This run uses the ASAP7 PDK with modified .lib files. The gates' delay, capacitance and power values were changed, so the results differ from those of the original ASAP7. The other PDK files (.lef, .gds, wire RC) are unchanged.

$ cat src/rtl/alu_shift_right_seq.sv
// alu_shift_right_seq: iterative SRL/SRA unit for RV32I, shifting STEP bits per cycle.
// Handshake: operands accepted on in_valid & in_ready (IDLE only); the result is presented
// on out/out_valid and held until out_ready.
// Optional feature: define ALU_SHIFT_FLUSH_EN to add a synchronous flush input that
// kills any in-flight operation (branch-mispredict kill).
module alu_shift_right_seq #(
  parameter int XLEN = 32,
  parameter int STEP = 1
) (
  input  logic            clk,
  input  logic            rst_n,
  input  logic            in_valid,
  output logic            in_ready,
  input  logic [XLEN-1:0] a,
  input  logic [4:0]      shamt,
  input  logic [6:0]      funct7,
  output logic            out_valid,
  input  logic            out_ready,
  output logic [XLEN-1:0] out,
  output logic            busy
`ifdef ALU_SHIFT_FLUSH_EN
  ,
  input  logic            flush
`endif
);

  typedef enum logic [1:0] {
    IDLE  = 2'd0,
    SHIFT = 2'd1,
    DONE  = 2'd2
  } state_t;

  // STEP as a 5-bit amount; legal values (1..16) all fit.
  localparam logic [4:0] STEP_AMT = 5'(STEP);

  state_t          state_r, state_s;
  logic [XLEN-1:0] acc_r, acc_s;
  logic [4:0]      remaining_r, remaining_s;
  logic            fill_r, fill_s;
  logic [XLEN-1:0] out_s;
  logic [4:0]      k_s;
  logic [XLEN-1:0] shifted_s;
  logic            flush_s;
  logic            unused_funct7_s;

  // Only funct7[5] selects arithmetic vs logical; the remaining bits are don't-care.
  assign unused_funct7_s = ^{funct7[6], funct7[4:0]};

`ifdef ALU_SHIFT_FLUSH_EN
  assign flush_s = flush;
`else
  assign flush_s = 1'b0;
`endif

  // Right shift by k with the vacated top bits set to the fill value.
  function automatic logic [XLEN-1:0] shr_fill(input logic [XLEN-1:0] v,
                                               input logic [4:0]      k,
                                               input logic            f);
    logic [XLEN-1:0] r;
    if (f) begin
      r = ~((~v) >> k);
    end else begin
      r = v >> k;
    end
    return r;
  endfunction

  // Handshake flags are pure decodes of the state register.
  assign in_ready  = (state_r == IDLE);
  assign out_valid = (state_r == DONE);
  assign busy      = (state_r != IDLE);

  // Per-cycle shift amount: STEP, clamped to what is left so we never overshoot shamt.
  always_comb begin
    k_s       = (remaining_r > STEP_AMT) ? STEP_AMT : remaining_r;
    shifted_s = shr_fill(acc_r, k_s, fill_r);
  end

  // Next-state and datapath update; every register holds by default.
  always_comb begin
    state_s     = state_r;
    acc_s       = acc_r;
    remaining_s = remaining_r;
    fill_s      = fill_r;
    out_s       = out;
    case (state_r)
      IDLE: begin
        if (flush_s) begin
          state_s = IDLE;
        end else if (in_valid) begin
          acc_s       = a;
          remaining_s = shamt;
          fill_s      = funct7[5] & a[XLEN-1];
          if (shamt == 5'd0) begin
            state_s = DONE;
            out_s   = a;
          end else begin
            state_s = SHIFT;
          end
        end else begin
          state_s = IDLE;
        end
      end
      SHIFT: begin
        if (flush_s) begin
          state_s = IDLE;
        end else begin
          acc_s       = shifted_s;
          remaining_s = remaining_r - k_s;
          // Last shift step: the result goes straight into the output register.
          if (remaining_r <= k_s) begin
            state_s = DONE;
            out_s   = shifted_s;
          end else begin
            state_s = SHIFT;
          end
        end
      end
      DONE: begin
        if (flush_s) begin
          state_s = IDLE;
        end else if (out_ready) begin
          state_s = IDLE;
        end else begin
          state_s = DONE;
        end
      end
      default: begin
        state_s = IDLE;
      end
    endcase
  end

  // State and datapath registers; async reset discards any partial result.
  always_ff @(posedge clk or negedge rst_n) begin
    if (!rst_n) begin
      state_r     <= IDLE;
      acc_r       <= {XLEN{1'b0}};
      remaining_r <= 5'd0;
      fill_r      <= 1'b0;
      out         <= {XLEN{1'b0}};
    end else begin
      state_r     <= state_s;
      acc_r       <= acc_s;
      remaining_r <= remaining_s;
      fill_r      <= fill_s;
      out         <= out_s;
    end
  end

endmodule

$ cat config.mk
export PLATFORM = asap7
export DESIGN_NAME = alu_shift_right_seq
export DESIGN_NICKNAME = d
export VERILOG_FILES = /design/src/rtl/alu_shift_right_seq.sv
export SDC_FILE = /design/constraint.sdc
export NUM_CORES = 1
export LEC_CHECK = 0
export BC_NLDM_LIB_FILES = /design/modified/asap7sc7p5t_AO_RVT_FF_nldm_211120.lib /design/modified/asap7sc7p5t_INVBUF_RVT_FF_nldm_220122.lib /design/modified/asap7sc7p5t_OA_RVT_FF_nldm_211120.lib /design/modified/asap7sc7p5t_SIMPLE_RVT_FF_nldm_211120.lib /design/modified/asap7sc7p5t_SEQ_RVT_FF_nldm_220123.lib
export BUFFER_PORTS_ARGS = -buffer_cell BUFx2_ASAP7_75t_R
export CORE_MARGIN = 0.75
export CORE_UTILIZATION = 27
export CORNER = BC
export DETAILED_ROUTE_END_ITERATION = 12
export GPL_ROUTABILITY_DRIVEN = 0
export SLEW_MARGIN = 25
export SYNTH_ARGS = -nofsm -noshare
export SYNTH_HDL_FRONTEND = slang
export SYNTH_SLANG_ARGS = --single-unit
$ cat constraint.sdc
# times in ps, capacitances in fF
create_clock -name clk -period 270 [get_ports clk]
set_clock_uncertainty 5 [all_clocks]
set_input_delay 0 -clock clk [delete_from_list [all_inputs] [get_ports clk]]
set_output_delay 0 -clock clk [all_outputs]
set_load 2 [all_outputs]
$ cat asap7_excerpts/config.mk
# Some lines of asap7/config.mk
# A value set with ?= is a default, which the design's own settings replace.
export DONT_USE_CELLS          = *x1p*_ASAP7* *xp*_ASAP7*
export DONT_USE_CELLS          += SDF* ICG*
export IO_PLACER_H             ?= M4
export IO_PLACER_V             ?= M5
export PLACE_DENSITY ?= 0.60
export MIN_ROUTING_LAYER       ?= M2
export MIN_CLK_ROUTING_LAYER   ?= M4
export MAX_ROUTING_LAYER       ?= M7
$ cat asap7_excerpts/tech.lef
# Some lines of asap7/lef/asap7_tech_1x_201209.lef
LAYER M1
  TYPE ROUTING ;
  DIRECTION VERTICAL ;
  PITCH 0.036 ;
  WIDTH 0.018 ;
END M1
LAYER M2
  TYPE ROUTING ;
  DIRECTION HORIZONTAL ;
  WIDTH 0.018 ;
  PITCH 0.045 0.036 ;
END M2
LAYER M3
  TYPE ROUTING ;
  DIRECTION VERTICAL ;
  PITCH 0.036 ;
  WIDTH 0.018 ;
END M3
LAYER M4
  TYPE ROUTING ;
  DIRECTION HORIZONTAL ;
  PITCH 0.048 ;
  WIDTH 0.024 ;
END M4
LAYER M5
  TYPE ROUTING ;
  DIRECTION VERTICAL ;
  PITCH 0.048 ;
  WIDTH 0.024 ;
END M5
LAYER M6
  TYPE ROUTING ;
  DIRECTION HORIZONTAL ;
  PITCH 0.064 ;
  WIDTH 0.032 ;
END M6
LAYER M7
  TYPE ROUTING ;
  DIRECTION VERTICAL ;
  PITCH 0.064 ;
  WIDTH 0.032 ;
  TYPE ROUTING ;
  DIRECTION VERTICAL ;
END M7
# Some lines of asap7/lef/asap7sc7p5t_28_R_1x_220121a.lef
SITE asap7sc7p5t
  CLASS CORE ;
  SIZE 0.054 BY 0.270 ;
END asap7sc7p5t
$ cat asap7_excerpts/setRC.tcl
# Some lines of asap7/setRC.tcl
# Resistance in kohm and capacitance in fF, per um of wire. Final timing uses extracted values instead.
set_layer_rc -layer M2 -resistance 4.62311E-02 -capacitance 1.84542E-01
set_layer_rc -layer M3 -resistance 3.63251E-02 -capacitance 1.53955E-01
set_layer_rc -layer M4 -resistance 2.03083E-02 -capacitance 1.89434E-01
set_layer_rc -layer M5 -resistance 1.93005E-02 -capacitance 1.71593E-01
set_layer_rc -layer M6 -resistance 1.18619E-02 -capacitance 1.76146E-01
set_layer_rc -layer M7 -resistance 1.25311E-02 -capacitance 1.47030E-01
set_wire_rc -signal -resistance 3.23151E-02 -capacitance 1.73323E-01
set_wire_rc -clock -resistance 5.13971E-02 -capacitance 1.44549E-01
$ cat asap7_excerpts/modified/cells.lib
/* Modified .lib (not the original ASAP7 values) */
/* Excerpt of the modified library that the flow read. Cells: for some kinds of gate, the type with
   the most total area after synthesis of the first run. Some cells of the worst setup path after
   synthesis of the first run are included. Delay tables are given for some arcs of that path, cut
   to the rows and columns near its slews and loads. Of an arc's conditions, only those that set its
   delay on the path are kept. Further tables are examples, with their first few index points only.
   All files have the units and conditions of the first. Other cells, attributes and tables are
   omitted. */
/* /design/modified/asap7sc7p5t_AO_RVT_FF_nldm_211120.lib (modified) */
library (asap7sc7p5t_AO_RVT_FF_nldm_211120) {
  delay_model : table_lookup;
  capacitive_load_unit (1,ff);
  leakage_power_unit : "1pW";
  time_unit : "1ps";
  voltage_unit : "1V";
  nom_voltage : 0.77;
  lu_table_template (delay_template_7x7_x1) {
    variable_1 : input_net_transition;
    variable_2 : total_output_net_capacitance;
  }
  power_lut_template (power_template_7x7_x1) {
    variable_1 : input_transition_time;
    variable_2 : total_output_net_capacitance;
  }
  cell (AO221x1_ASAP7_75t_R) {
    area : 0.1458;
    pin (Y) {
      direction : output;
      function : "(A1 * A2) + (B1 * B2) + (C)";
      timing () {
        related_pin : "C";
        timing_sense : positive_unate;
        timing_type : combinational;
        when : "(A1 * !A2 * B1 * !B2)";
        cell_fall (delay_template_7x7_x1) {
          index_1 ("10, 20, 40");
          index_2 ("1.44, 2.88, 5.76");
          values ( \
            "21.7167, 25.468, 31.9852", \
            "23.7017, 27.459, 33.9816", \
            "27.1306, 30.9717, 37.5309" \
          );
        }
      }
    }
    pin (A1) {
      direction : input;
      capacitance : 0.477202;
    }
    pin (A2) {
      direction : input;
      capacitance : 0.446093;
    }
    pin (B1) {
      direction : input;
      capacitance : 0.519096;
    }
    pin (B2) {
      direction : input;
      capacitance : 0.489203;
    }
    pin (C) {
      direction : input;
      capacitance : 0.486315;
    }
  }
  cell (AOI22x1_ASAP7_75t_R) {
    area : 0.1458;
    leakage_power () {
      value : 164.422;
    }
    pin (Y) {
      direction : output;
      function : "(!A1 * !B1) + (!A1 * !B2) + (!A2 * !B1) + (!A2 * !B2)";
      timing () {
        related_pin : "B1";
        timing_sense : negative_unate;
        timing_type : combinational;
        when : "(!A1 * A2 * B2)";
        cell_rise (delay_template_7x7_x1) {
          index_1 ("5, 10, 20, 40");
          index_2 ("0.72, 1.44");
          values ( \
            "8.22124, 9.85758", \
            "9.30802, 10.9489", \
            "11.1613, 12.9752", \
            "13.8557, 16.0162" \
          );
        }
      }
      internal_power () {
        related_pin : "B2";
        when : "(!A1 * !A2 * B1)";
        rise_power (power_template_7x7_x1) {
          index_1 ("5, 10");
          index_2 ("0.72, 1.44");
          values ( \
            "0.804172, 0.814388", \
            "0.788038, 0.798545" \
          );
        }
      }
    }
    pin (A1) {
      direction : input;
      capacitance : 1.09101;
    }
    pin (A2) {
      direction : input;
      capacitance : 1.21481;
    }
    pin (B1) {
      direction : input;
      capacitance : 1.0039;
    }
    pin (B2) {
      direction : input;
      capacitance : 1.13619;
    }
  }
}
/* /design/modified/asap7sc7p5t_INVBUF_RVT_FF_nldm_220122.lib (modified) */
library (asap7sc7p5t_INVBUF_RVT_FF_nldm_211120) {
  lu_table_template (delay_template_7x7_x1) {
    variable_1 : input_net_transition;
    variable_2 : total_output_net_capacitance;
  }
  cell (BUFx2_ASAP7_75t_R) {
    area : 0.0729;
    leakage_power () {
      value : 143.515;
    }
    pin (Y) {
      direction : output;
      function : "A";
      timing () {
        related_pin : "A";
        timing_sense : positive_unate;
        timing_type : combinational;
        cell_fall (delay_template_7x7_x1) {
          index_1 ("10, 20, 40");
          index_2 ("2.88, 5.76, 11.52, 23.04");
          values ( \
            "17.4176, 21.2416, 28.2509, 41.8592", \
            "20.5832, 24.41, 31.3767, 44.9775", \
            "25.5159, 29.4732, 36.5314, 50.1496" \
          );
        }
      }
    }
    pin (A) {
      direction : input;
      capacitance : 0.54819;
    }
  }
  cell (INVx1_ASAP7_75t_R) {
    area : 0.04374;
    leakage_power () {
      value : 45.9888;
    }
    pin (Y) {
      direction : output;
      function : "!A";
    }
    pin (A) {
      direction : input;
      capacitance : 0.731576;
    }
  }
  cell (INVx5_ASAP7_75t_R) {
    area : 0.10206;
    pin (Y) {
      direction : output;
      function : "!A";
      timing () {
        related_pin : "A";
        timing_sense : negative_unate;
        timing_type : combinational;
        cell_rise (delay_template_7x7_x1) {
          index_1 ("40, 80");
          index_2 ("5.76, 11.52");
          values ( \
            "15.5018, 21.6201", \
            "20.7617, 29.0662" \
          );
        }
      }
    }
    pin (A) {
      direction : input;
      capacitance : 3.45441;
    }
  }
}
/* /design/modified/asap7sc7p5t_OA_RVT_FF_nldm_211120.lib (modified) */
library (asap7sc7p5t_OA_RVT_FF_nldm_211120) {
  lu_table_template (delay_template_7x7_x1) {
    variable_1 : input_net_transition;
    variable_2 : total_output_net_capacitance;
  }
  power_lut_template (power_template_7x7_x1) {
    variable_1 : input_transition_time;
    variable_2 : total_output_net_capacitance;
  }
  cell (OA211x2_ASAP7_75t_R) {
    area : 0.11664;
    leakage_power () {
      value : 216.444;
    }
    pin (Y) {
      direction : output;
      function : "(A1 * B * C) + (A2 * B * C)";
      timing () {
        related_pin : "A1";
        timing_sense : positive_unate;
        timing_type : combinational;
        cell_rise (delay_template_7x7_x1) {
          index_1 ("5, 10");
          index_2 ("1.44, 2.88");
          values ( \
            "21.1013, 24.2454", \
            "22.6488, 25.6886" \
          );
        }
      }
      internal_power () {
        related_pin : "C";
        when : "(!A1 * A2 * B)";
        rise_power (power_template_7x7_x1) {
          index_1 ("5, 10, 20");
          index_2 ("1.44, 2.88");
          values ( \
            "0.275733, 0.282941", \
            "0.273176, 0.28014", \
            "0.270002, 0.275886" \
          );
        }
      }
    }
    pin (A1) {
      direction : input;
      capacitance : 0.438344;
    }
    pin (A2) {
      direction : input;
      capacitance : 0.462039;
    }
    pin (B) {
      direction : input;
      capacitance : 0.353984;
    }
    pin (C) {
      direction : input;
      capacitance : 0.362281;
    }
  }
}
/* /design/modified/asap7sc7p5t_SIMPLE_RVT_FF_nldm_211120.lib (modified) */
library (asap7sc7p5t_SIMPLE_RVT_FF_nldm_250407) {
  lu_table_template (delay_template_7x7) {
    variable_1 : input_net_transition;
    variable_2 : total_output_net_capacitance;
  }
  cell (AND2x2_ASAP7_75t_R) {
    area : 0.08748;
    cell_leakage_power : 166.329;
    leakage_power () {
      value : 166.329;
    }
    pin (Y) {
      direction : output;
      function : "(A * B)";
      timing () {
        related_pin : "A";
        timing_sense : positive_unate;
        timing_type : combinational;
        cell_rise (delay_template_7x7) {
          index_1 ("5, 10, 20");
          index_2 ("1.44, 2.88");
          values ( \
            "12.4608, 14.5945", \
            "13.2926, 15.4242", \
            "14.7769, 16.9198" \
          );
        }
      }
    }
    pin (A) {
      direction : input;
      capacitance : 0.458077;
    }
    pin (B) {
      direction : input;
      capacitance : 0.467379;
    }
  }
  cell (NAND2x1_ASAP7_75t_R) {
    area : 0.08748;
    cell_leakage_power : 200.082;
    leakage_power () {
      value : 200.082;
    }
    pin (Y) {
      direction : output;
      function : "(!A) + (!B)";
      timing () {
        related_pin : "B";
        timing_sense : negative_unate;
        timing_type : combinational;
        cell_fall (delay_template_7x7) {
          index_1 ("20, 40");
          index_2 ("1.44, 2.88, 5.76");
          values ( \
            "13.9421, 19.3533, 27.9654", \
            "17.1891, 24.3467, 35.516" \
          );
        }
      }
    }
    pin (A) {
      direction : input;
      capacitance : 1.29478;
    }
    pin (B) {
      direction : input;
      capacitance : 1.29666;
    }
  }
  cell (NOR3x2_ASAP7_75t_R) {
    area : 0.2916;
    cell_leakage_power : 202.674;
    leakage_power () {
      value : 202.674;
    }
    pin (Y) {
      direction : output;
      function : "(!A * !B * !C)";
      timing () {
        related_pin : "A";
        timing_sense : negative_unate;
        timing_type : combinational;
        cell_rise (delay_template_7x7) {
          index_1 ("5, 10, 20");
          index_2 ("1.44, 2.88, 5.76");
          values ( \
            "9.60898, 12.5145, 18.0627", \
            "11.5308, 14.4496, 20.0233", \
            "13.9552, 17.7864, 24.1193" \
          );
        }
      }
    }
    pin (A) {
      direction : input;
      capacitance : 2.66843;
    }
    pin (B) {
      direction : input;
      capacitance : 2.6086;
    }
    pin (C) {
      direction : input;
      capacitance : 2.42133;
    }
  }
  cell (OR3x1_ASAP7_75t_R) {
    area : 0.08748;
    cell_leakage_power : 140.517;
    leakage_power () {
      value : 140.517;
    }
    pin (Y) {
      direction : output;
      function : "(A) + (B) + (C)";
      timing () {
        related_pin : "A";
        timing_sense : positive_unate;
        timing_type : combinational;
        cell_rise (delay_template_7x7) {
          index_1 ("5, 10, 20");
          index_2 ("0.72, 1.44");
          values ( \
            "8.88712, 10.7388", \
            "10.1391, 11.9931", \
            "11.8491, 13.7299" \
          );
        }
      }
    }
    pin (A) {
      direction : input;
      capacitance : 0.784434;
    }
    pin (B) {
      direction : input;
      capacitance : 0.735824;
    }
    pin (C) {
      direction : input;
      capacitance : 0.775522;
    }
  }
  cell (TIEHIx1_ASAP7_75t_R) {
    area : 0.04374;
    cell_leakage_power : 1.34051;
    leakage_power () {
      value : 1.34051;
    }
    pin (H) {
      direction : output;
      function : "1";
    }
  }
}
/* /design/modified/asap7sc7p5t_SEQ_RVT_FF_nldm_220123.lib (modified) */
library (asap7sc7p5t_SEQ_RVT_FF_nldm_220123) {
  lu_table_template (delay_template_7x7) {
    variable_1 : input_net_transition;
    variable_2 : total_output_net_capacitance;
  }
  power_lut_template (passive_power_template_7x1) {
    variable_1 : input_transition_time;
  }
  cell (DFFASRHQNx1_ASAP7_75t_R) {
    area : 0.37908;
    leakage_power () {
      value : 478.584;
    }
    pin (QN) {
      direction : output;
      function : "IQN";
      timing () {
        related_pin : "CLK";
        timing_sense : non_unate;
        timing_type : rising_edge;
        cell_fall (delay_template_7x7) {
          index_1 ("5, 10");
          index_2 ("2.88, 5.76, 11.52");
          values ( \
            "64.9917, 78.382, 99.9767", \
            "67.1294, 80.5156, 102.11" \
          );
        }
      }
    }
    pin (CLK) {
      direction : input;
      capacitance : 0.457868;
      internal_power () {
        when : "(!D * !RESETN * !SETN * !QN)";
        rise_power (passive_power_template_7x1) {
          index_1 ("5, 10");
          values ( \
            "0.42816, 0.421965" \
          );
        }
      }
    }
    pin (D) {
      direction : input;
      capacitance : 0.56732;
    }
    pin (RESETN) {
      direction : input;
      capacitance : 0.730647;
    }
    pin (SETN) {
      direction : input;
      capacitance : 1.05966;
    }
    ff (IQN,IQNN) {
      clear : "!SETN";
      clocked_on : "CLK";
      next_state : "!D";
      preset : "!RESETN";
    }
  }
}
The following results are with the modified .lib, not the original.
; Use of the excerpt's cells after synthesis of the first run
[synth_cells_by_type]
columns = lib_cell, n, area_um2
row1 = DFFASRHQNx1, 72, 27.294
row2 = AOI22x1, 65, 9.477
row3 = AO221x1, 33, 4.811
row4 = OA211x2, 35, 4.082
row5 = AND2x2, 39, 3.412
row6 = NAND2x1, 35, 3.062
row7 = BUFx2, 30, 2.187
row8 = INVx1, 40, 1.750
row9 = NOR3x2, 1, 0.292
row10 = OR3x1, 2, 0.175
row11 = INVx5, 1, 0.102
row12 = TIEHIx1, 1, 0.044
row13 = other types (16), 66, 7.727
row14 = all cells, 420, 64.414

; Slew, load and delay along the worst setup path after synthesis of the first run
; Ideal clock, no wire load.
[synth_launch]
path_kind = flip-flop to flip-flop
launch_clk_at_ps = 0.0
[synth_path_arcs]
columns = lib_cell, pins, edges, input_transition_ps, load_cap_fF, arc_delay_ps
row1 = DFFASRHQNx1, CLK->QN, rise->fall, 0.0, 4.66, 71.1
row2 = INVx5, A->Y, fall->rise, 49.0, 6.61, 17.7
row3 = NAND2x1, B->Y, rise->fall, 21.7, 1.60, 14.8
row4 = BUFx2, A->Y, fall->fall, 20.7, 5.19, 23.8
row5 = BUFx2, A->Y, fall->fall, 16.3, 5.87, 23.4
row6 = AO221x1, C->Y, fall->fall, 17.8, 2.01, 24.8
row7 = AOI22x1, B1->Y, fall->rise, 13.3, 0.57, 9.6
[synth_capture]
t_arrival_ps = 185.1
t_required_ps = 243.6
setup_slack_ps = 58.5

The following results are with the modified .lib, not the original.
==> impl_metrics.py, run 1 <==
metrics = {
    "run_status": {
        "outcome": "complete, no violations",
    },
    "worst_hold_path": {
        "hold_end": "out[18]",
        "whs_path_depth": 6,
        "hold_class": "in2reg",
        "min_from": "a[18]",
    },
    "logic_synthesis": {
        "yosysTopAreaCell": "DFFASRHQNx1",
        "synthesis.instances": 420,
        "synthArstFlopShare_pct": 100,
        "synth_seq_cells": 72,
        "yosysWarnings": 1,
        "avgSynthCellArea_um2": 0.153,
        "yosysMostFrequentCell": "DFFASRHQNx1",
        "synth_area_leaders": "DFFASRHQNx1 (42%), AOI22x1 (15%), AO221x1 (7.5%), OA211x2 (6.3%), AOI21x1 (5.8%)",
        "synth_top_cell_area_share_pct": 42.4,
        "yosysUniqueCellTypes": 28,
        "ys_top_cells_by_count": "DFFASRHQNx1 (72), AOI22x1 (65), INVx1 (40)",
        "ys_seq_area_share_pct": 42.4,
        "synthFlopType": "DFFASRHQNx1",
        "netlist_area_um2": 64.4,
    },
    "finish": {
        "diodes": 0,
        "final_util_pct": 38.2,
        "nets": 778,
        "drive_above_1_share_pct": 50.7,
        "area_delta_synth_final_pct": 38.1,
        "multi_input_area_um2": 31.1,
        "fillers": 1222,
        "instances_no_fill": 846,
        "seqCellArea_um2": 27.3,
    },
    "floorplanning": {
        "die_area_um2": 287,
        "rows": 56,
        "fp.coreArea_um2": 233,
        "start_util_pct": 27.7,
        "io_pins": 83,
        "dieHeight_um": 16.9,
        "die_w_um": 16.9,
    },
    "power": {
        "worst_ir_drop_vdd_mv": 9.87,
        "comb_power_share_pct": 60.9,
        "cell_internal_pwr_mw": 2.22,
        "power.switching_mw": 1.31,
        "p_clk_share_pct": 7.6,
        "swShare_pct": 37.1,
        "p_per_area_nw_per_um2": 39700,
        "seqPwrFrac_pct": 31.5,
        "p_leak_nw": 83.0,
    },
    "cts": {
        "cts_buffer_depth": 2,
        "cts_tree": "built",
        "htreeDepth": 3,
        "cts.sinks": 72,
        "insertion_delay_ps": 47,
        "clockRootBuffer": "BUFx4",
        "cts_buffers": 9,
        "clkTransAtPathRegs_ps": 17,
    },
    "critical_path": {
        "worst_path_largest_cell_delay_ps": 69,
        "startpoint_type": "register",
        "worstSetupEndpointType": "register",
        "rr_endpoint": "acc_r[13]",
        "worstPathArrival_ps": 279,
        "rr_worst_depth": 7,
        "crit_required_ps": 295,
        "crit_path_top_delay_cell": "DFFASRHQNx1",
        "reg2reg_setup_slack_ps": 16,
        "path_common_cell": "BUFx2",
        "critPathKind": "reg2reg",
        "worst-path-max-fanout": 28,
        "r2r-start": "state_r[0]",
        "cp_cell_sequence": "BUFx6f -> AO21x2 -> BUFx3 -> AOI21x1 -> BUFx2 -> AOI22x1 -> BUFx2",
    },
    "detailed_routing": {
        "wl_m2_um": 591,
        "dr.pass1.iters": 4,
        "routed_wl_mm": 1.65,
        "vias": 5653,
        "wl_m4_um": 139,
        "wl_m3_um": 872,
        "ant_nets": 0,
        "viasPerCell": 6.68,
        "drtIter0Drc": 195,
        "drcViolationCount": 0,
        "wl_per_cell_um": 1.95,
    },
    "job": {
        "drv_cap": 0,
    },
    "timing": {
        "period_minus_slack_ps": 254,
        "finalSetupTns_ps": 0,
        "final-setup-viol-count": 0,
        "fin_crit_sh_pct": 93.9,
        "tightest_slew_ps": 117,
        "slew_viol_final": 0,
        "hold_viol": 0,
        "fmax_mhz": 3940,
        "relSlewSlack_pct": 63.3,
        "rsz0062_at_grt": "no",
    },
    "global_routing": {
        "grt_pass1_vias": 5290,
        "grt_overflow": 0,
        "track_usage_pct": 6.97,
        "grt_max_degree": 41,
        "grt_use_m4_pct": 1.68,
        "m3_usage_pct": 14.7,
        "grt_pass1_wl_mm": 2.56,
        "grt-busiest-layer": "M2",
        "m2_usage_pct": 15.5,
    },
    "placement": {
        "port_buffers": 76,
        "dp_hpwl_mm": 1.05,
        "placedCellCount": 653,
    },
}
final cells by class:
cell class | count | share of cell area, %
Clock inverter | 3 | 0.213
Multi-Input combinational cell | 260 | 35.0
Inverter | 42 | 2.15
Sequential cell | 72 | 30.7
Timing Repair Buffer | 273 | 23.2
Clock buffer | 12 | 1.62
Tap cell | 112 | 3.67
Tie cell | 72 | 3.54
through the flow:
| stage | worst slack, ps | area [µm²] | total power, mW | hold slack (ps) |
|---|---|---|---|---|
| floorplan | 58.5 | 67.5 | 2.64 | -28.5 |
| global placement | 33.3 | 74.3 | 2.85 | 5.93 |
| detailed placement | 29.8 | 74.3 | 2.88 | 6.18 |
| CTS | 3.51 | 85.7 | 3.47 | -43.7 |
| global route | 9.41 | 89.0 | 3.66 | 0.0807 |
| finish | 16.4 | 89.0 | 3.53 | 0.706 |
cell families after synthesis:
family | count (synthesis) | share of synthesized area (%)
flip-flops | 72 | 42.4
other | 1 | 0.0679
buffers and inverters | 87 | 9.39
AND/OR/NAND/NOR | 83 | 11.8
AO/OA/AOI/OAI | 177 | 36.4
cells in the final DEF, fill, tap and decap left out, types with 3 or more instances in the layout:
cell type / instances
OA21x2: 3
BUFx6f: 7
AOI21x1: 32
BUFx2: 253
AND2x2: 39
AO221x1: 33
OAI21x1: 3
INVx1: 40
BUFx4: 9
BUFx3: 13
INVx2: 3
NAND2x1: 34
OA211x2: 35
AOI22x1: 65
TIEHIx1: 72
DFFASRHQNx1: 72
BUFx8: 3
layer usage:
| metal | vias up | part of all wire, % |
|---|---|---|
| M1 | 2082 | - |
| M2 | 3159 | 36 |
| M3 | 353 | 53 |
| M4 | 59 | 8.4 |
| M5 | 0 | 2.8 |
| M6 | 0 | 0 |
| M7 | - | 0 |
registers in the layout, indices dropped and copies added (netlist names):
name         flops
remaining_r      5
acc_r           32
state_r          2
fill_r           1
out             32
power by group through the flow:
stage	logic [mW]	clock network [mW]	registers, mW
after global placement	1.73	0	1.12
after floorplan	1.55	0	1.09
after global routing	2.25	0.287	1.13
after detailed placement	1.75	0	1.13
final	2.15	0.269	1.11
after CTS	2.08	0.274	1.11
worst max-delay path, delay by kind of cell (launching register included):
| family | cells | cell delay (ps) |
|---|---|---|
| DFF | 1 | 69 |
| buffers and inverters | 4 | 97 |
| AOI/OAI and AO/OA | 3 | 53 |
what timing repair did:
item	in CTS	in global routing
endpoints found under the hold margin	104	24
hold buffers	134	43
setup endpoints to repair	0	4
resized for setup	0	0
setup buffers	0	1
worst max path at each step:
stage	startpoint	end	slack (ps)	cells after the start
after detailed placement	state_r[0]	state_r[1]	30	5
after global placement	state_r[0]	state_r[1]	33	5
after CTS	state_r[0]	acc_r[12]	4	7
after global routing	state_r[0]	state_r[1]	9	7
final	state_r[0]	acc_r[13]	16	7
after floorplan	state_r[0]	acc_r[1]	58	6
No activity file was read; power rests on OpenSTA's default activity.
==> run 2, diff against run 1 <==
--- a/config.mk
+++ b/config.mk
@@ -12,6 +12,7 @@
 export CORNER = BC
 export DETAILED_ROUTE_END_ITERATION = 12
 export GPL_ROUTABILITY_DRIVEN = 0
+export GPL_TIMING_DRIVEN = 0
 export SLEW_MARGIN = 25
 export SYNTH_ARGS = -nofsm -noshare
 export SYNTH_HDL_FRONTEND = slang
==> constraint.sdc (replaced) <==
# times in ps, capacitances in fF
create_clock -name clk -period 300 [get_ports clk]
set_clock_uncertainty 5 [all_clocks]
set_input_delay 0 -clock clk [delete_from_list [all_inputs] [get_ports clk]]
set_output_delay 0 -clock clk [all_outputs]
set_load 2 [all_outputs]
The following results are with the modified .lib, not the original.
==> run 2 against run 1 <==
Compared with the run above: design area grew 2.9%; global-route usage grew 0.45 points; combinational power shrank 6%; sequential power shrank 10%; utilization grew 1.1 points; register-to-register slack gained 27 ps; critical path depth grew 1; routed wire length grew 7.3%; sequential share of layout area shrank 0.87 points; flip-flop and latch count is the same; hold slack lost 0.46 ps.
==> impl_metrics.py, run 2 (synthesis gave the netlist of run 1 again) <==
metrics = {
    "run_status": {
        "outcome": "complete, no violations",
    },
    "detailed_routing": {
        "routed_wl_mm": 1.77,
        "drtIter0Drc": 142,
        "drcViolationCount": 0,
        "vias": 5818,
        "ant_nets": 0,
        "viasPerCell": 6.66,
        "wl_per_cell_um": 2.03,
        "dr.pass1.iters": 4,
    },
    "placement": {
        "port_buffers": 76,
        "dp_hpwl_mm": 1.16,
        "pre_cts_slack_ps": 69.7,
    },
    "cts": {
        "cts_buffer_depth": 2,
        "htreeDepth": 3,
        "cts_buffers": 9,
        "cts.sinks": 72,
        "cts_resized": 0,
        "clockRootBuffer": "BUFx4",
        "clkTransAtPathRegs_ps": 18,
        "insertion_delay_ps": 48,
        "cts_tree": "built",
    },
    "floorplanning": {
        "rows": 56,
        "io_pins": 83,
        "start_util_pct": 27.7,
        "die_area_um2": 287,
        "fp.coreArea_um2": 233,
        "die_w_um": 16.9,
        "dieHeight_um": 16.9,
    },
    "finish": {
        "diodes": 0,
        "fillers": 1210,
        "drive_above_1_share_pct": 52.2,
        "nets": 804,
        "reg_top3": "acc_r: 32 flops, out: 32 flops, remaining_r: 5 flops",
        "area_delta_synth_final_pct": 42.1,
        "final_common_cell": "BUFx2",
        "final_cell_mix": "BUFx2 (282), DFFASRHQNx1 (72), TIEHIx1 (72)",
    },
    "critical_path": {
        "startpoint_type": "register",
        "cp_cell_sequence": "INVx5 -> NAND2x1 -> BUFx2 -> BUFx2 -> AOI21x1 -> BUFx2 -> AOI22x1 -> BUFx2",
        "worstPathArrival_ps": 282,
        "path_common_cell": "BUFx2",
        "worst-path-max-fanout": 10,
        "worst_path_largest_cell_delay_ps": 79,
        "crit_path_top_delay_cell": "DFFASRHQNx1",
        "worstSetupEndpointType": "register",
        "crit_required_ps": 325,
        "critPathKind": "reg2reg",
    },
    "timing": {
        "fmax_mhz": 3890,
        "period_minus_slack_ps": 257,
        "finalSetupTns_ps": 0,
        "final-setup-viol-count": 0,
        "fin_crit_sh_pct": 85.7,
        "relSlewSlack_pct": 76.6,
        "tightest_slew_ps": 75.0,
        "slew_viol_final": 0,
        "setup_ws_ps": 42.9,
        "hold_viol": 0,
        "rsz0062_at_grt": "no",
    },
    "global_routing": {
        "track_usage_pct": 7.42,
        "grt_pass1_wl_mm": 2.72,
        "grt_pass1_vias": 5424,
        "grt_overflow": 0,
        "grt_max_degree": 73,
    },
    "worst_hold_path": {
        "hold_class": "in2reg",
    },
    "job": {
        "drv_cap": 0,
    },
    "power": {
        "p_per_area_nw_per_um2": 35900,
        "power_mw": 3.28,
        "worst_ir_drop_vdd_mv": 7.50,
        "p_leak_nw": 87.8,
    },
}
## run 2: final timing paths
| kind | start | to | slack (ps) | cells after the start |
|---|---|---|---|---|
| max | state_r[0] | acc_r[5] | 43 | 8 |
| min | a[0] | out[0] | 0.3 | 6 |
| max reg2reg | state_r[0] | acc_r[5] | 43 | 8 |
| min reg2reg | out[3] | out[3] | 45 | 1 |
| max in group asynchronous | rst_n | out[24] | 205 | 8 |
| min in group asynchronous | rst_n | out[2] | 0.3 | 6 |
## run 2: power by group
part	leakage (nW)	internal, mW	switching [mW]	total, mW
combinational	63.7	1.09	0.940	2.03
sequential	21.9	0.840	0.158	0.998
clock	2.18	0.121	0.131	0.252
total	87.8	2.05	1.23	3.28
## run 2: timing repair
| item | in CTS | in global routing |
|---|---|---|
| endpoints found under the hold margin | 144 | 66 |
| setup buffers | 0 | 0 |
| hold buffers | 142 | 34 |
## run 2: through the flow
| step | instances | hold WS, ps | area [µm²] | util (%) |
|---|---|---|---|---|
| 6_report | 873 | 0.251 | 91.5 | 39.3 |
| 3_3_place_gp | 679 | 6.34 | 76.3 | 32.8 |
| 5_1_grt | 873 | 0.120 | 91.5 | 39.3 |
| 3_5_place_dp | 679 | 6.53 | 76.3 | 32.8 |
| 4_1_cts | 837 | -42.4 | 88.4 | 38.0 |
| 2_1_floorplan | 491 | -28.5 | 67.5 | - |
## run 2: routing by layer
metal  wire (µm)  GRT usage, %  vias to the layer above  share of wire [%]
M7             0             0                        -                  0
M6             0             0                        0                  0
M5            39          1.66                        0                2.2
M4           153          1.90                       58                8.6
M3           911          15.7                      357                 51
M2           666          16.8                     3268                 38
M1             -             -                     2135                  -
## run 2: layout make-up
class,instances,area [µm²],share of cell area (%)
Tap cell,112,3.27,3.57
Sequential cell,72,27.3,29.8
Inverter,42,1.91,2.09
Buffer,45,4.14,4.52
Clock inverter,4,0.306,0.334
Timing Repair Buffer,254,19.0,20.8
Tie cell,72,3.15,3.44
Multi-Input combinational cell,260,31.0,33.9
Clock buffer,12,1.44,1.58
## run 2: critical path, delay by kind of cell, from the launching register on
family,cells,cell delay (ps)
AOI/OAI and AO/OA,2,17
DFF,1,79
buffers and inverters,5,112
and+or+nand+nor,1,21
==> run 3, diff against run 2 <==
--- a/config.mk
+++ b/config.mk
@@ -7,12 +7,15 @@
 export LEC_CHECK = 0
 export BC_NLDM_LIB_FILES = /design/modified/asap7sc7p5t_AO_RVT_FF_nldm_211120.lib /design/modified/asap7sc7p5t_INVBUF_RVT_FF_nldm_220122.lib /design/modified/asap7sc7p5t_OA_RVT_FF_nldm_211120.lib /design/modified/asap7sc7p5t_SIMPLE_RVT_FF_nldm_211120.lib /design/modified/asap7sc7p5t_SEQ_RVT_FF_nldm_220123.lib
 export BUFFER_PORTS_ARGS = -buffer_cell BUFx2_ASAP7_75t_R
+export CELL_PAD_IN_SITES_DETAIL_PLACEMENT = 1
+export CELL_PAD_IN_SITES_GLOBAL_PLACEMENT = 1
 export CORE_MARGIN = 0.75
-export CORE_UTILIZATION = 27
+export CORE_UTILIZATION = 45
 export CORNER = BC
 export DETAILED_ROUTE_END_ITERATION = 12
 export GPL_ROUTABILITY_DRIVEN = 0
 export GPL_TIMING_DRIVEN = 0
+export PLACE_DENSITY_LB_ADDON = 0.1
 export SLEW_MARGIN = 25
 export SYNTH_ARGS = -nofsm -noshare
 export SYNTH_HDL_FRONTEND = slang
==> constraint.sdc (replaced) <==
# times in ps, capacitances in fF
create_clock -name clk -period 300 [get_ports clk]
set_clock_uncertainty 5 [all_clocks]
set_input_delay 15 -clock clk [delete_from_list [all_inputs] [get_ports clk]]
set_output_delay 15 -clock clk [all_outputs]
set_load 2 [all_outputs]
The following results are with the modified .lib, not the original.
==> run 3 against run 2 <==
Compared with the run above: maximum frequency grew 1.2%; first-iteration DRC count grew 20%; hold slack gained 2.1 ps; sequential power is essentially flat; combinational power shrank 9%; cell count shrank 9.0%; register-to-register slack gained 12 ps; critical path depth shrank 3; non-clock buffer count shrank 54; sequential share of layout area grew 1.7 points; routed wire length shrank 3.9%; largest power group unchanged.
==> impl_metrics.py, run 3 (synthesis gave the netlist of run 1 again) <==
metrics = {
    "run_status": {
        "outcome": "complete, no violations",
    },
    "floorplanning": {
        "dieHeight_um": 13.5,
        "fp.coreArea_um2": 142,
        "die_w_um": 13.5,
        "start_util_pct": 45.4,
        "io_pins": 83,
        "die_area_um2": 181,
        "rows": 44,
    },
    "power": {
        "cell_internal_pwr_mw": 1.91,
        "p_leak_nw": 83.4,
        "power.switching_mw": 1.16,
        "worst_ir_drop_vdd_mv": 7.17,
        "comb_power_share_pct": 60.1,
        "p_per_area_nw_per_um2": 35400,
        "seqPwrFrac_pct": 32.4,
        "swShare_pct": 37.8,
        "p_clk_share_pct": 7.5,
    },
    "job": {
        "drv_cap": 0,
    },
    "detailed_routing": {
        "wl_m4_um": 134,
        "vias": 5594,
        "wl_per_cell_um": 2.14,
        "drcViolationCount": 0,
        "ant_nets": 0,
        "dr.pass1.iters": 4,
        "routed_wl_mm": 1.70,
        "wl_m3_um": 870,
        "viasPerCell": 7.05,
        "drtIter0Drc": 171,
        "wl_m2_um": 644,
    },
    "critical_path": {
        "reg2reg_setup_slack_ps": 55,
        "startpoint_type": "register",
        "worstSetupEndpointType": "primary output",
        "r2r-start": "state_r[0]",
        "rr_endpoint": "acc_r[23]",
        "worst-path-max-fanout": 10,
        "worstPathArrival_ps": 234,
        "rr_worst_depth": 7,
        "crit_required_ps": 280,
        "crit_path_top_delay_cell": "DFFASRHQNx1",
        "worst_path_largest_cell_delay_ps": 79,
        "path_common_cell": "BUFx2",
        "cp_cell_sequence": "BUFx3 -> BUFx2 -> AND2x2 -> INVx1 -> BUFx2",
        "critPathKind": "reg2out",
    },
    "global_routing": {
        "grt_overflow": 0,
        "grt_max_degree": 73,
        "grt_pass1_wl_mm": 2.70,
        "track_usage_pct": 11.9,
        "grt_pass1_vias": 5323,
    },
    "placement": {
        "port_buffers": 76,
        "pre_cts_slack_ps": 68.4,
        "placedCellCount": 655,
        "dp_hpwl_mm": 1.10,
    },
    "cts": {
        "htreeDepth": 3,
        "insertion_delay_ps": 47,
        "clkTransAtPathRegs_ps": 17,
        "clockRootBuffer": "BUFx4",
        "postCtsSetupRepairBufs": 0,
        "cts_hold_buf": 117,
        "cts_resized": 0,
        "cts_buffers": 9,
        "cts_buffer_depth": 2,
        "cts_tree": "built",
        "cts.sinks": 72,
    },
    "timing": {
        "relSlewSlack_pct": 82.4,
        "final-setup-viol-count": 0,
        "fmax_mhz": 3940,
        "fin_crit_sh_pct": 84.7,
        "slew_viol_final": 0,
        "rsz0062_at_grt": "no",
        "hold_viol": 0,
        "finalSetupTns_ps": 0,
        "setup_ws_ps": 45.9,
        "period_minus_slack_ps": 254,
        "tightest_slew_ps": 56.3,
    },
    "finish": {
        "nets": 750,
        "diodes": 0,
        "final_cell_mix": "BUFx2 (232), DFFASRHQNx1 (72), TIEHIx1 (72)",
        "drive_above_1_share_pct": 48.4,
        "instances_no_fill": 794,
        "final_common_cell": "BUFx2",
        "reg_top3": "acc_r: 32 flops, out: 32 flops, remaining_r: 5 flops",
        "area_delta_synth_final_pct": 34.6,
    },
    "worst_hold_path": {
        "min_from": "a[31]",
        "hold_end": "out[31]",
        "hold_class": "in2reg",
        "whs_path_depth": 5,
    },
}
## run 3: cell types whose count changed in the layout (fill, tap and decap cells not counted)
| cell | change |
|---|---|
| BUFx2 | -50 |
| INVx2 | -1 |
| BUFx8 | -1 |
| INVx5 | -1 |
| INVx3 | -2 |
## run 3: worst max path at each step
stage	from	end	slack [ps]	cells after the start
CTS	state_r[0]	busy	45	5
floorplan	state_r[0]	acc_r[1]	88	6
global placement	state_r[0]	out[3]	69	6
global route	state_r[0]	busy	38	5
detailed placement	state_r[0]	out[2]	68	6
finish	state_r[0]	busy	46	5
## run 3: per-stage QoR
| stage | hold slack [ps] | utilization, % | area (µm²) | total power, mW |
|---|---|---|---|---|
| floorplan | -13.5 | - | 67.5 | 2.38 |
| global placement | 21.0 | 53.3 | 75.6 | 2.65 |
| detailed placement | 21.5 | 53.3 | 75.6 | 2.67 |
| CTS | 0.454 | 60.5 | 85.7 | 3.05 |
| global route | 0.770 | 61.2 | 86.7 | 3.17 |
| finish | 2.36 | 61.2 | 86.7 | 3.07 |
## run 3: final cells by class
type	count	area (µm²)
multi-input combinational	260	31.0
inverter	42	1.91
tap	88	2.57
buffer	45	4.14
sequential	72	27.3
fill	1098	55.1
tie	72	3.15
timing repair buffer	200	15.1
clock buffer	15	1.56
## run 3: critical path: cells and delay by family, from the launching register on
| kind | cells | cell delay, ps |
|---|---|---|
| DFF | 1 | 79 |
| and+or+nand+nor | 1 | 19 |
| buffers and inverters | 4 | 87 |
## run 3: per-layer routing
metal	vias to the layer above	GRT usage (%)	part of all wire [%]
M1	2026	-	-
M6	0	0	0
M3	331	24.6	51
M2	3175	27.5	38
M7	-	0	0
M5	0	3.58	3.1
M4	62	2.09	7.9
## run 3: power groups by stage
stage | sequential (mW) | clock [mW] | combinational, mW
after detailed placement | 1.01 | 0 | 1.66
after global routing | 1.01 | 0.243 | 1.92
after floorplan | 0.985 | 0 | 1.39
after CTS | 0.996 | 0.232 | 1.82
final | 0.996 | 0.230 | 1.84
after global placement | 1.00 | 0 | 1.64
